[config.mk]
export PLATFORM = ihp-sg13g2
export DESIGN_NAME = request_conditioner_flat
export DESIGN_NICKNAME = d
export VERILOG_FILES = /design/src/rtl/tlc_pkg.sv /design/src/rtl/request_conditioner_if.sv /design/src/rtl/sync_debounce.sv /design/src/rtl/request_conditioner.sv /design/src/flat_wrapper.sv
export SDC_FILE = /design/constraint.sdc
export NUM_CORES = 1
export LEC_CHECK = 0
export ABC_AREA = 1
export BUFFER_PORTS_ARGS = -buffer_cell sg13g2_buf_2
export CAP_MARGIN = 5
export CORE_AREA = 20 20 83 86
export CTS_CLUSTER_DIAMETER = 40
export DETAILED_ROUTE_END_ITERATION = 8
export DIE_AREA = 0 0 103 106
export PLACE_DENSITY = 0.49
export SETUP_SLACK_MARGIN = 0.2
export SLEW_MARGIN = 20
export SYNTH_ARGS = -nofsm -noshare
export SYNTH_HDL_FRONTEND = slang
export SYNTH_SLANG_ARGS = --single-unit
[constraint.sdc]
create_clock -name clock -period 0.8 [get_ports clock]
set_input_delay 0.04 -clock clock [delete_from_list [all_inputs] [get_ports clock]]
set_output_delay 0.04 -clock clock [all_outputs]
set_load 0.01 [all_outputs]
[src/rtl/tlc_pkg.sv]
// Shared constants and types for the traffic light controller front end.
// Holds default synchronizer/debounce depths, parameter bus widths and the walk latch states.
package tlc_pkg;

  localparam int SYNC_STAGES_DEF     = 2;
  localparam int DEBOUNCE_CYCLES_DEF = 4;
  localparam int PARAM_SEL_W         = 2;
  localparam int PARAM_VAL_W         = 4;

  typedef enum logic {
    IDLE    = 1'b0,
    PENDING = 1'b1
  } walk_state_t;

endpackage

[src/rtl/request_conditioner_if.sv]
// Controller-facing bundle of the request conditioner.
// The master side is the conditioner; the slave side is the top controller.
interface request_conditioner_if;
  import tlc_pkg::*;

  logic                   sensor_clean;
  logic                   walk_pending;
  logic                   walk_clear;
  logic                   reprogram_pulse;
  logic [PARAM_SEL_W-1:0] param_sel;
  logic [PARAM_VAL_W-1:0] param_value;

  modport master (
    output sensor_clean, walk_pending, reprogram_pulse, param_sel, param_value,
    input  walk_clear
  );

  modport slave (
    input  sensor_clean, walk_pending, reprogram_pulse, param_sel, param_value,
    output walk_clear
  );

endinterface

[src/rtl/sync_debounce.sv]
// One raw pin: SYNC_STAGES-deep synchronizer followed by a debounce counter.
// `rise` is high during the cycle whose closing edge takes dout from 0 to 1.
module sync_debounce
  import tlc_pkg::*;
#(
  parameter int SYNC_STAGES     = SYNC_STAGES_DEF,
  parameter int DEBOUNCE_CYCLES = DEBOUNCE_CYCLES_DEF
) (
  input  logic clock,
  input  logic reset,
  input  logic din,
  output logic dout,
  output logic rise
);

  localparam int CW = $clog2(DEBOUNCE_CYCLES) + 1;

  logic [SYNC_STAGES-1:0] sync_reg;
  logic [CW-1:0]          count_reg;
  logic                   clean_reg;
  logic                   synced;
  logic                   settle;

  assign synced = sync_reg[SYNC_STAGES-1];
  // Final disagreeing sample: the counter would reach DEBOUNCE_CYCLES on this edge.
  assign settle = (synced != clean_reg) && (count_reg == CW'(DEBOUNCE_CYCLES - 1));
  assign rise   = settle && !clean_reg;
  assign dout   = clean_reg;

  always_ff @(posedge clock or negedge reset) begin
    if (!reset) begin
      sync_reg  <= '0;
      count_reg <= '0;
      clean_reg <= 1'b0;
    end else begin
      sync_reg <= {sync_reg[SYNC_STAGES-2:0], din};
      if (synced == clean_reg) begin
        count_reg <= '0;
      end else if (settle) begin
        count_reg <= '0;
        clean_reg <= ~clean_reg;
      end else begin
        count_reg <= count_reg + 1'b1;
      end
    end
  end

endmodule

[src/rtl/request_conditioner.sv]
// Input stage of the traffic light controller: debounced sensor, latched walk request and
// a one-shot reprogram strobe with parameter capture (built only with REPROGRAM_CAPTURE_EN).
module request_conditioner
  import tlc_pkg::*;
#(
  parameter int SYNC_STAGES     = SYNC_STAGES_DEF,
  parameter int DEBOUNCE_CYCLES = DEBOUNCE_CYCLES_DEF
) (
  input  logic                   clock,
  input  logic                   reset,
  input  logic                   sensor,
  input  logic                   walk_request,
  input  logic                   reprogram,
  input  logic [PARAM_SEL_W-1:0] time_param_selector,
  input  logic [PARAM_VAL_W-1:0] time_value,
  request_conditioner_if.master  ctrl
);

  logic        sensor_clean;
  logic        unused_sensor_rise;
  logic        unused_walk_level;
  logic        walk_rise;
  walk_state_t walk_state_reg;
  logic        walk_pending_reg;

  sync_debounce #(
    .SYNC_STAGES    (SYNC_STAGES),
    .DEBOUNCE_CYCLES(DEBOUNCE_CYCLES)
  ) u_sensor (
    .clock(clock),
    .reset(reset),
    .din  (sensor),
    .dout (sensor_clean),
    .rise (unused_sensor_rise)
  );

  sync_debounce #(
    .SYNC_STAGES    (SYNC_STAGES),
    .DEBOUNCE_CYCLES(DEBOUNCE_CYCLES)
  ) u_walk (
    .clock(clock),
    .reset(reset),
    .din  (walk_request),
    .dout (unused_walk_level),
    .rise (walk_rise)
  );

  // A fresh button press outranks a coincident acknowledge.
  always_ff @(posedge clock or negedge reset) begin
    if (!reset) begin
      walk_state_reg   <= IDLE;
      walk_pending_reg <= 1'b0;
    end else begin
      case (walk_state_reg)
        IDLE: begin
          if (walk_rise) begin
            walk_state_reg   <= PENDING;
            walk_pending_reg <= 1'b1;
          end
        end
        PENDING: begin
          if (ctrl.walk_clear && !walk_rise) begin
            walk_state_reg   <= IDLE;
            walk_pending_reg <= 1'b0;
          end
        end
      endcase
    end
  end

  assign ctrl.sensor_clean = sensor_clean;
  assign ctrl.walk_pending = walk_pending_reg;

`ifdef REPROGRAM_CAPTURE_EN
  logic [SYNC_STAGES-1:0] reprog_sync_reg;
  logic                   reprog_prev_reg;
  logic                   reprog_pulse_reg;
  logic [PARAM_SEL_W-1:0] param_sel_reg;
  logic [PARAM_VAL_W-1:0] param_value_reg;
  logic                   reprog_rise;

  assign reprog_rise = reprog_sync_reg[SYNC_STAGES-1] && !reprog_prev_reg;

  // Selector/value are sampled raw; the source keeps them steady around the strobe.
  always_ff @(posedge clock or negedge reset) begin
    if (!reset) begin
      reprog_sync_reg  <= '0;
      reprog_prev_reg  <= 1'b0;
      reprog_pulse_reg <= 1'b0;
      param_sel_reg    <= '0;
      param_value_reg  <= '0;
    end else begin
      reprog_sync_reg  <= {reprog_sync_reg[SYNC_STAGES-2:0], reprogram};
      reprog_prev_reg  <= reprog_sync_reg[SYNC_STAGES-1];
      reprog_pulse_reg <= reprog_rise;
      if (reprog_rise) begin
        param_sel_reg   <= time_param_selector;
        param_value_reg <= time_value;
      end
    end
  end

  assign ctrl.reprogram_pulse = reprog_pulse_reg;
  assign ctrl.param_sel       = param_sel_reg;
  assign ctrl.param_value     = param_value_reg;
`else
  logic unused_reprogram;
  assign unused_reprogram     = ^{reprogram, time_param_selector, time_value};
  assign ctrl.reprogram_pulse = 1'b0;
  assign ctrl.param_sel       = '0;
  assign ctrl.param_value     = '0;
`endif

endmodule

[src/flat_wrapper.sv]
// flat-port wrapper written by rule: the top's interface ports become plain ports
module request_conditioner_flat import tlc_pkg::*;
#(
  parameter int SYNC_STAGES     = SYNC_STAGES_DEF,
  parameter int DEBOUNCE_CYCLES = DEBOUNCE_CYCLES_DEF
)
  (clock, reset, sensor, walk_request, reprogram, time_param_selector, time_value, ctrl_sensor_clean, ctrl_walk_pending, ctrl_reprogram_pulse, ctrl_param_sel, ctrl_param_value, ctrl_walk_clear);
  request_conditioner_if ctrl_i ();
  input  logic clock;
  input  logic reset;
  input  logic sensor;
  input  logic walk_request;
  input  logic reprogram;
  input  logic [PARAM_SEL_W-1:0] time_param_selector;
  input  logic [PARAM_VAL_W-1:0] time_value;
  output wire logic [$bits(ctrl_i.sensor_clean)-1:0] ctrl_sensor_clean;
  output wire logic [$bits(ctrl_i.walk_pending)-1:0] ctrl_walk_pending;
  output wire logic [$bits(ctrl_i.reprogram_pulse)-1:0] ctrl_reprogram_pulse;
  output wire logic [$bits(ctrl_i.param_sel)-1:0] ctrl_param_sel;
  output wire logic [$bits(ctrl_i.param_value)-1:0] ctrl_param_value;
  input wire logic [$bits(ctrl_i.walk_clear)-1:0] ctrl_walk_clear;
  assign ctrl_sensor_clean = ctrl_i.sensor_clean;
  assign ctrl_walk_pending = ctrl_i.walk_pending;
  assign ctrl_reprogram_pulse = ctrl_i.reprogram_pulse;
  assign ctrl_param_sel = ctrl_i.param_sel;
  assign ctrl_param_value = ctrl_i.param_value;
  assign ctrl_i.walk_clear = ctrl_walk_clear;
  request_conditioner #(.SYNC_STAGES(SYNC_STAGES), .DEBOUNCE_CYCLES(DEBOUNCE_CYCLES)) u_core (.clock(clock), .reset(reset), .sensor(sensor), .walk_request(walk_request), .reprogram(reprogram), .time_param_selector(time_param_selector), .time_value(time_value), .ctrl(ctrl_i));
endmodule
[ihp-sg13g2_excerpts/config.mk]
# Excerpt of ihp-sg13g2/config.mk
# A value set with ?= is a default, which the design's own settings replace.
export DONT_USE_CELLS += \
sg13g2_lgcp_1 \
sg13g2_sighold \
sg13g2_slgcp_1 \
sg13g2_dfrbp_2
export CORE_MARGIN ?= 17.5
export PLACE_DENSITY ?= 0.65
export MIN_ROUTING_LAYER    ?= Metal2
export MAX_ROUTING_LAYER    ?= Metal5
[ihp-sg13g2_excerpts/tech.lef]
# Excerpt of ihp-sg13g2/lef/sg13g2_tech.lef
LAYER Metal2
  TYPE ROUTING ;
  DIRECTION VERTICAL ;
  PITCH 0.48 ;
  WIDTH 0.20 ;
END Metal2
LAYER Metal3
  TYPE ROUTING ;
  DIRECTION HORIZONTAL ;
  PITCH 0.42 ;
  WIDTH 0.20 ;
END Metal3
LAYER Metal4
  TYPE ROUTING ;
  DIRECTION VERTICAL ;
  PITCH 0.48 ;
  WIDTH 0.20 ;
END Metal4
LAYER Metal5
  TYPE ROUTING ;
  DIRECTION HORIZONTAL ;
  PITCH 0.42 ;
  WIDTH 0.20 ;
END Metal5
# Excerpt of ihp-sg13g2/lef/sg13g2_stdcell.lef
SITE CoreSite
  CLASS CORE ;
  SIZE 0.48 BY 3.78 ;
END CoreSite
[ihp-sg13g2_excerpts/setRC.tcl]
# Excerpt of ihp-sg13g2/setRC.tcl
# kohm/um and pF/um, for estimates until the routed wires are extracted.
set_layer_rc -layer Metal2 -resistance 2.53519E-03 -capacitance 1.69121E-04
set_layer_rc -layer Metal3 -resistance 1.54329E-03 -capacitance 1.82832E-04
set_layer_rc -layer Metal4 -resistance 6.31424E-04 -capacitance 1.66454E-04
set_layer_rc -layer Metal5 -resistance 6.84051E-04 -capacitance 8.57431E-05
set_wire_rc -signal -resistance 2.07259E-03 -capacitance 1.73072E-04
set_wire_rc -clock -resistance 2.48603E-03 -capacitance 1.44812E-04
[ihp-sg13g2_excerpts/cells.lib]
/* An excerpt, not the whole library; the values are those that the flow read. Cells: for some kinds
   of gate, the type with the most total area after synthesis. Some cells of the worst setup path
   after layout are included. Delay tables are given for some arcs of that path. Further tables are
   examples, with their first few index points only. Everything else is left out. */
/* ihp-sg13g2/lib/sg13g2_stdcell_typ_1p20V_25C.lib */
library (sg13g2_stdcell_typ_1p20V_25C) {
  delay_model : table_lookup;
  capacitive_load_unit (1,pf);
  leakage_power_unit : "1pW";
  time_unit : "1ns";
  voltage_unit : "1V";
  input_threshold_pct_fall : 50;
  input_threshold_pct_rise : 50;
  nom_temperature : 25;
  nom_voltage : 1.2;
  output_threshold_pct_fall : 50;
  output_threshold_pct_rise : 50;
  slew_lower_threshold_pct_fall : 20;
  slew_lower_threshold_pct_rise : 20;
  slew_upper_threshold_pct_fall : 80;
  slew_upper_threshold_pct_rise : 80;
  operating_conditions (sg13g2_stdcell_typ_1p20V_25C) {
    process : 1;
    temperature : 25;
    voltage : 1.2;
  }
  power_lut_template (POWER_7x7ds1) {
    variable_1 : input_transition_time;
    variable_2 : total_output_net_capacitance;
  }
  lu_table_template (TIMING_DELAY_7x7ds1) {
    variable_1 : input_net_transition;
    variable_2 : total_output_net_capacitance;
  }
  power_lut_template (passive_POWER_7x1ds1) {
    variable_1 : input_transition_time;
  }
  cell (sg13g2_a21oi_2) {
    area : 14.5152;
    pin (Y) {
      direction : "output";
      function : "!((A1*A2)+B1)";
      timing () {
        related_pin : "A1";
        timing_sense : negative_unate;
        timing_type : combinational;
        cell_fall (TIMING_DELAY_7x7ds1) {
          index_1 ("0.0186, 0.0966, 0.174, 0.3294, 0.6408, 1.263, 2.5074");
          index_2 ("0.001, 0.0468, 0.078, 0.1296, 0.216, 0.36, 0.6");
          values ( \
            "0.0360945, 0.133629, 0.197825, 0.303535, 0.480483, 0.774502, 1.26474", \
            "0.0637239, 0.17566, 0.240317, 0.346135, 0.522742, 0.817585, 1.30751", \
            "0.0806653, 0.212489, 0.280869, 0.38807, 0.564745, 0.85905, 1.34941", \
            "0.103948, 0.270867, 0.350547, 0.467041, 0.647822, 0.942339, 1.43191", \
            "0.136403, 0.357858, 0.45845, 0.598073, 0.801582, 1.10925, 1.60085", \
            "0.179835, 0.48178, 0.614215, 0.795996, 1.04603, 1.40259, 1.93011", \
            "0.237309, 0.647697, 0.831107, 1.07427, 1.40553, 1.85557, 2.48591" \
          );
        }
      }
    }
    pin (A1) {
      direction : "input";
      capacitance : 0.00581304;
    }
    pin (A2) {
      direction : "input";
      capacitance : 0.00608028;
    }
    pin (B1) {
      direction : "input";
      capacitance : 0.00564011;
    }
  }
  cell (sg13g2_buf_1) {
    area : 7.2576;
    cell_leakage_power : 110.317;
    pin (X) {
      direction : "output";
      function : "A";
      internal_power () {
        related_pin : "A";
        rise_power (POWER_7x7ds1) {
          index_1 ("0.0186, 0.0966");
          index_2 ("0.001, 0.0234, 0.039");
          values ( \
            "0.00571442, 0.00612442, 0.00611389", \
            "0.00544305, 0.00577911, 0.00585591" \
          );
        }
      }
    }
    pin (A) {
      direction : "input";
      capacitance : 0.00226339;
    }
  }
  cell (sg13g2_dfrbpq_1) {
    area : 48.9888;
    cell_leakage_power : 510.516;
    pin (Q) {
      direction : "output";
      function : "IQ";
    }
    pin (CLK) {
      direction : "input";
      capacitance : 0.00276968;
      internal_power () {
        rise_power (passive_POWER_7x1ds1) {
          index_1 ("0.0186, 0.0966, 0.174");
          values ( \
            "0.0110468, 0.0106605, 0.0106869" \
          );
        }
      }
    }
    pin (D) {
      direction : "input";
      capacitance : 0.00141962;
    }
    pin (RESET_B) {
      direction : "input";
      capacitance : 0.00508666;
    }
    ff (IQ,IQN) {
      clear : "RESET_B'";
      clocked_on : "CLK";
      next_state : "D";
    }
  }
  cell (sg13g2_inv_1) {
    area : 5.4432;
    cell_leakage_power : 63.0032;
    pin (Y) {
      direction : "output";
      function : "!(A)";
    }
    pin (A) {
      direction : "input";
      capacitance : 0.00286745;
    }
  }
  cell (sg13g2_nand2_1) {
    area : 7.2576;
    cell_leakage_power : 81.2456;
    pin (Y) {
      direction : "output";
      function : "!(A*B)";
    }
    pin (A) {
      direction : "input";
      capacitance : 0.00288593;
    }
    pin (B) {
      direction : "input";
      capacitance : 0.00297812;
    }
  }
  cell (sg13g2_nand3_1) {
    area : 9.072;
    pin (Y) {
      direction : "output";
      function : "!(A*B*C)";
      timing () {
        related_pin : "C";
        timing_sense : negative_unate;
        timing_type : combinational;
        cell_fall (TIMING_DELAY_7x7ds1) {
          index_1 ("0.0186, 0.0966, 0.174, 0.3294, 0.6408, 1.263, 2.5074");
          index_2 ("0.001, 0.0234, 0.039, 0.0648, 0.108, 0.18, 0.3");
          values ( \
            "0.0571511, 0.192513, 0.285443, 0.439264, 0.696317, 1.12471, 1.839", \
            "0.0828929, 0.223763, 0.317191, 0.471129, 0.728545, 1.15743, 1.87152", \
            "0.099889, 0.250183, 0.344842, 0.499122, 0.756678, 1.18554, 1.8998", \
            "0.123249, 0.295429, 0.395541, 0.55316, 0.811579, 1.24064, 1.95658", \
            "0.153729, 0.37037, 0.482429, 0.65214, 0.919915, 1.35218, 2.06685", \
            "0.191117, 0.4857, 0.621321, 0.817591, 1.11162, 1.56554, 2.29138", \
            "0.248953, 0.650458, 0.832689, 1.07665, 1.42319, 1.93123, 2.70611" \
          );
        }
      }
    }
    pin (A) {
      direction : "input";
      capacitance : 0.00287977;
    }
    pin (B) {
      direction : "input";
      capacitance : 0.00300949;
    }
    pin (C) {
      direction : "input";
      capacitance : 0.00297917;
    }
  }
  cell (sg13g2_nor2_1) {
    area : 7.2576;
    cell_leakage_power : 82.9235;
    pin (Y) {
      direction : "output";
      function : "!(A+B)";
    }
    pin (A) {
      direction : "input";
      capacitance : 0.00304068;
    }
    pin (B) {
      direction : "input";
      capacitance : 0.00291906;
    }
  }
}
* The excerpt's cells in the synthesized netlist *
cells by type
  library cell                   count  area of all instances (um^2)
  dfrbpq_1                       14     685.8
  buf_1                          7      50.8
  nor2_1                         7      50.8
  inv_1                          6      32.7
  nand2_1                        3      21.8
  nand3_1                        1      9.1
  types not in the excerpt (11)  14     157.9
  total                          52     1,008.8

* Slew, load and delay along the final worst setup path *
Loads are pin plus wire capacitance. Wire resistance can move a delay away from a plain table lookup.

start of the path
  kind = flip-flop to flip-flop
  clock arrival at the launching flip-flop = 0.1701 ns

arcs
  library cell  timing arc  edge in and out  input wire delay (ns)  slew at the input (ns)  output load (pF)  cell delay (ns)  arrival at the output (ns)
  dfrbpq_2      CLK -> Q    rise -> rise     0.0000                 0.0772                  0.0144            0.2167           0.3867
  nand3_1       C -> Y      rise -> fall     0.0001                 0.0426                  0.0114            0.1286           0.5154
  nor2b_2       A -> Y      fall -> rise     0.0002                 0.1142                  0.0144            0.0992           0.6147
  a21oi_2       A1 -> Y     rise -> fall     0.0001                 0.0876                  0.0039            0.0675           0.6823
  nor2_1        B -> Y      fall -> rise     0.0000                 0.0433                  0.0025            0.0517           0.7340

at the end point
  arrival = 0.7340 ns
  required time = 0.8541 ns
  path slack = 0.1200 ns

==> results.toml <==
[setup_path]
crit_family = "simple AND/OR/NAND/NOR gates"
cp.required_ns = 0.85
worst-setup-path-type = "flip-flop to flip-flop"
worst-path-max-fanout = 4
crit_path_top_delay_cell = "dfrbpq_2"
crit_arrival_ns = 0.73
slowest_delay_ns = 0.22
end_kind = "flip-flop"
path_cells = "nand3_1 -> nor2b_2 -> a21oi_2 -> nor2_1"
start_kind = "flip-flop"
cp.buffers_inverters = 0

[clocking]
cts_buffers = 3
clock_path_buffers = 2
cts_sinks = 14
cts.htree.levels = 1
clock-root-buffer = "buf_2"
clk_latency_ns = 0.17
clk_pin_slew_ns = 0.08
cts_tree = "done"

[sta]
drv_fanout = 0
tightest_slew_ns = 0.137
max_slew_margin = 0.945
fmax_ghz = 1.47
worst_hold_slack_ns = 0.0874
drv_slew = 0
tns_ns = 0
setup_violations = 0
clock_skew_ns = 0.00346
period_share = 0.850
rsz0062_at_grt = "true"
finalHoldViolCount = 0
finalCriticalPeriod_ns = 0.680

[finish]
drive_gt1_frac = 0.348
n_antenna_cell = 0
syn_to_final_growth_pct = 16.5
finalNetCount = 80
multi_input_area_um2 = 238
nFillCells = 259
final_cell_mix = "buf_2, tielo, dfrbpq_1, dfrbpq_2, inv_1"
final_common_cell = "buf_2"
regArea_um2 = 699

[drt]
drt_iter0_markers = 4
drtPass1Iterations = 4
drc_errors = 0
wire_per_inst_um = 19.7
vias = 320
vias_per_cell = 4.85
wl_um = 1300
detail-route-antenna-nets = 0

[floorplanning]
initial_utilization = 0.267
die_h_um = 106
rows = 16
die_area_mm2 = 0.0109
core_mm2 = 0.00377
pin_count = 21
die_w_um = 103
tap_cells = 0

[synth]
ys.warnings.count = 1
synth-simple-area-share = 0.142
synth_comb_area_leader = "simple AND/OR/NAND/NOR gates"
synthMuxAreaShare = 0.0180
ys_top_cells_by_area = "dfrbpq_1, buf_1, nor2_1, nor3_1, inv_1"
synth_compound_area_frac = 0.0306
synth.top_cell.area_share = 0.680
syn_avg_cell_area_um2 = 19.4
ys_seq_area_frac = 0.680
synth_seq_cells = 14
synth.distinct_cells = 17
syn_inst = 52
syn_area_mm2 = 0.00101
synth_xor_xnor_area_share = 0.0288
yosys.area.top_type = "dfrbpq_1"

[global_route]
grt_max_degree = 9
first_global_vias = 354
grt_usage = 0.0190
antenna_found_initial = 0
gr-total-overflow = 0
grt_pass1_wl_um = 2150

[power_and_ir_drop]
pwr_density_cell_mw_per_mm2 = 1490
seq_power_share = 0.720
leakagePower_nw = 165
p_sw_frac = 0.197
p_clk_frac = 0.119
switchingPower_mw = 0.345
intPower_mw = 1.41
combinationalPowerShare = 0.162
ir_drop_v = 0.00634

[status]
status = "finished, final reports clean"

[placed_design]
hpwl_um = 1000
gp_congestion = 0.479
port_buffers = 6

[flow_run]
cap_violations = 0

[worst_hold_path]
hp-class = "input port to flip-flop"
[power by group through the flow]
stage               registers (mW)  logic (mW)  clock network [mW]
global route                  1.28       0.329               0.241
finish                        1.26       0.284               0.208
CTS                           1.25       0.282               0.216
floorplan                     1.26       0.168                   0
detailed placement            1.26       0.258                   0
global placement              1.26       0.247                   0
[worst min-delay path: cells and delay by family]
kind            cells  cell delay (ns)
buf+inv             2             0.09
compound gates      1             0.10
[layer usage]
layer	vias up	GRT usage	share of wire	wire, um
Metal1	187	-	-	-
Metal2	129	0.0552	0.57	744
Metal3	4	0.0253	0.41	531
Metal4	0	0	0.018	24
Metal5	-	0	0	0
[through the flow]
stage / total power, mW / instance area [um^2] / setup slack [ns] / std cells / util
finish: 1.75 / 1180 / 0.120 / 66 / 0.312
global route: 1.85 / 1180 / 0.0719 / 66 / 0.312
CTS: 1.74 / 1160 / 0.106 / 66 / 0.307
detailed placement: 1.52 / 1070 / 0.0951 / 58 / 0.283
global placement: 1.51 / 1070 / 0.112 / 58 / 0.283
floorplan: 1.43 / 1060 / 0.169 / 58 / -
[Yosys cell counts, drive strengths merged]
cell    count
xnor2       1
nor2        7
tielo       1
o21ai       1
nand3       1
xor2        1
and3        1
dfrbpq     14
mux2        1
nand2       3
inv         7
a21o        1
a21oi       1
buf         7
nor3        4
nor2b       1
[path summary, 6_finish.rpt]
path	slack [ns]	from	to	cells after the start
setup / recovery	0.12	u_core.u_walk.count_reg[0]$_DFF_PN0_	u_core.ctrl.walk_pending$_DFFE_PN0P_	4
hold / removal	0.09	ctrl_walk_clear	u_core.walk_state_reg$_DFF_PN0_	3
setup reg to reg	0.12	u_core.u_walk.count_reg[0]$_DFF_PN0_	u_core.ctrl.walk_pending$_DFFE_PN0P_	4
hold reg to reg	0.21	u_core.u_walk.sync_reg[0]$_DFF_PN0_	u_core.u_walk.sync_reg[1]$_DFF_PN0_	0
max in group asynchronous	0.49	reset	u_core.u_sensor.count_reg[2]$_DFF_PN0_	2
min in group asynchronous	0.11	reset	u_core.u_walk.count_reg[0]$_DFF_PN0_	1
[layout make-up]
type | count | area share
Tie cell | 7 | 0.0432
Timing Repair Buffer | 12 | 0.100
Inverter | 7 | 0.0370
Clock buffer | 3 | 0.0231
Multi-Input combinational cell | 23 | 0.202
Sequential cell | 14 | 0.594
[what timing repair did]
item / in CTS / in global routing
endpoints found under the setup margin: 5 / 10
hold buffers: 2 / 0
endpoints found under the hold margin: 2 / 0
resized for setup: 4 / 6
setup buffers: 3 / 0
pin swaps: 1 / 1
[kinds of logic (layout without fill, tap and decap cells)]
group / Yosys count / count (layout)
AOI/OAI and AO/OA: 3 / 3
other: 1 / 7
and+or+nand+nor: 17 / 17
DFF: 14 / 14
xor gates and xnor gates: 2 / 2
buffers and inverters: 14 / 22
muxes: 1 / 1
No activity file was read; power rests on OpenSTA's default activity.
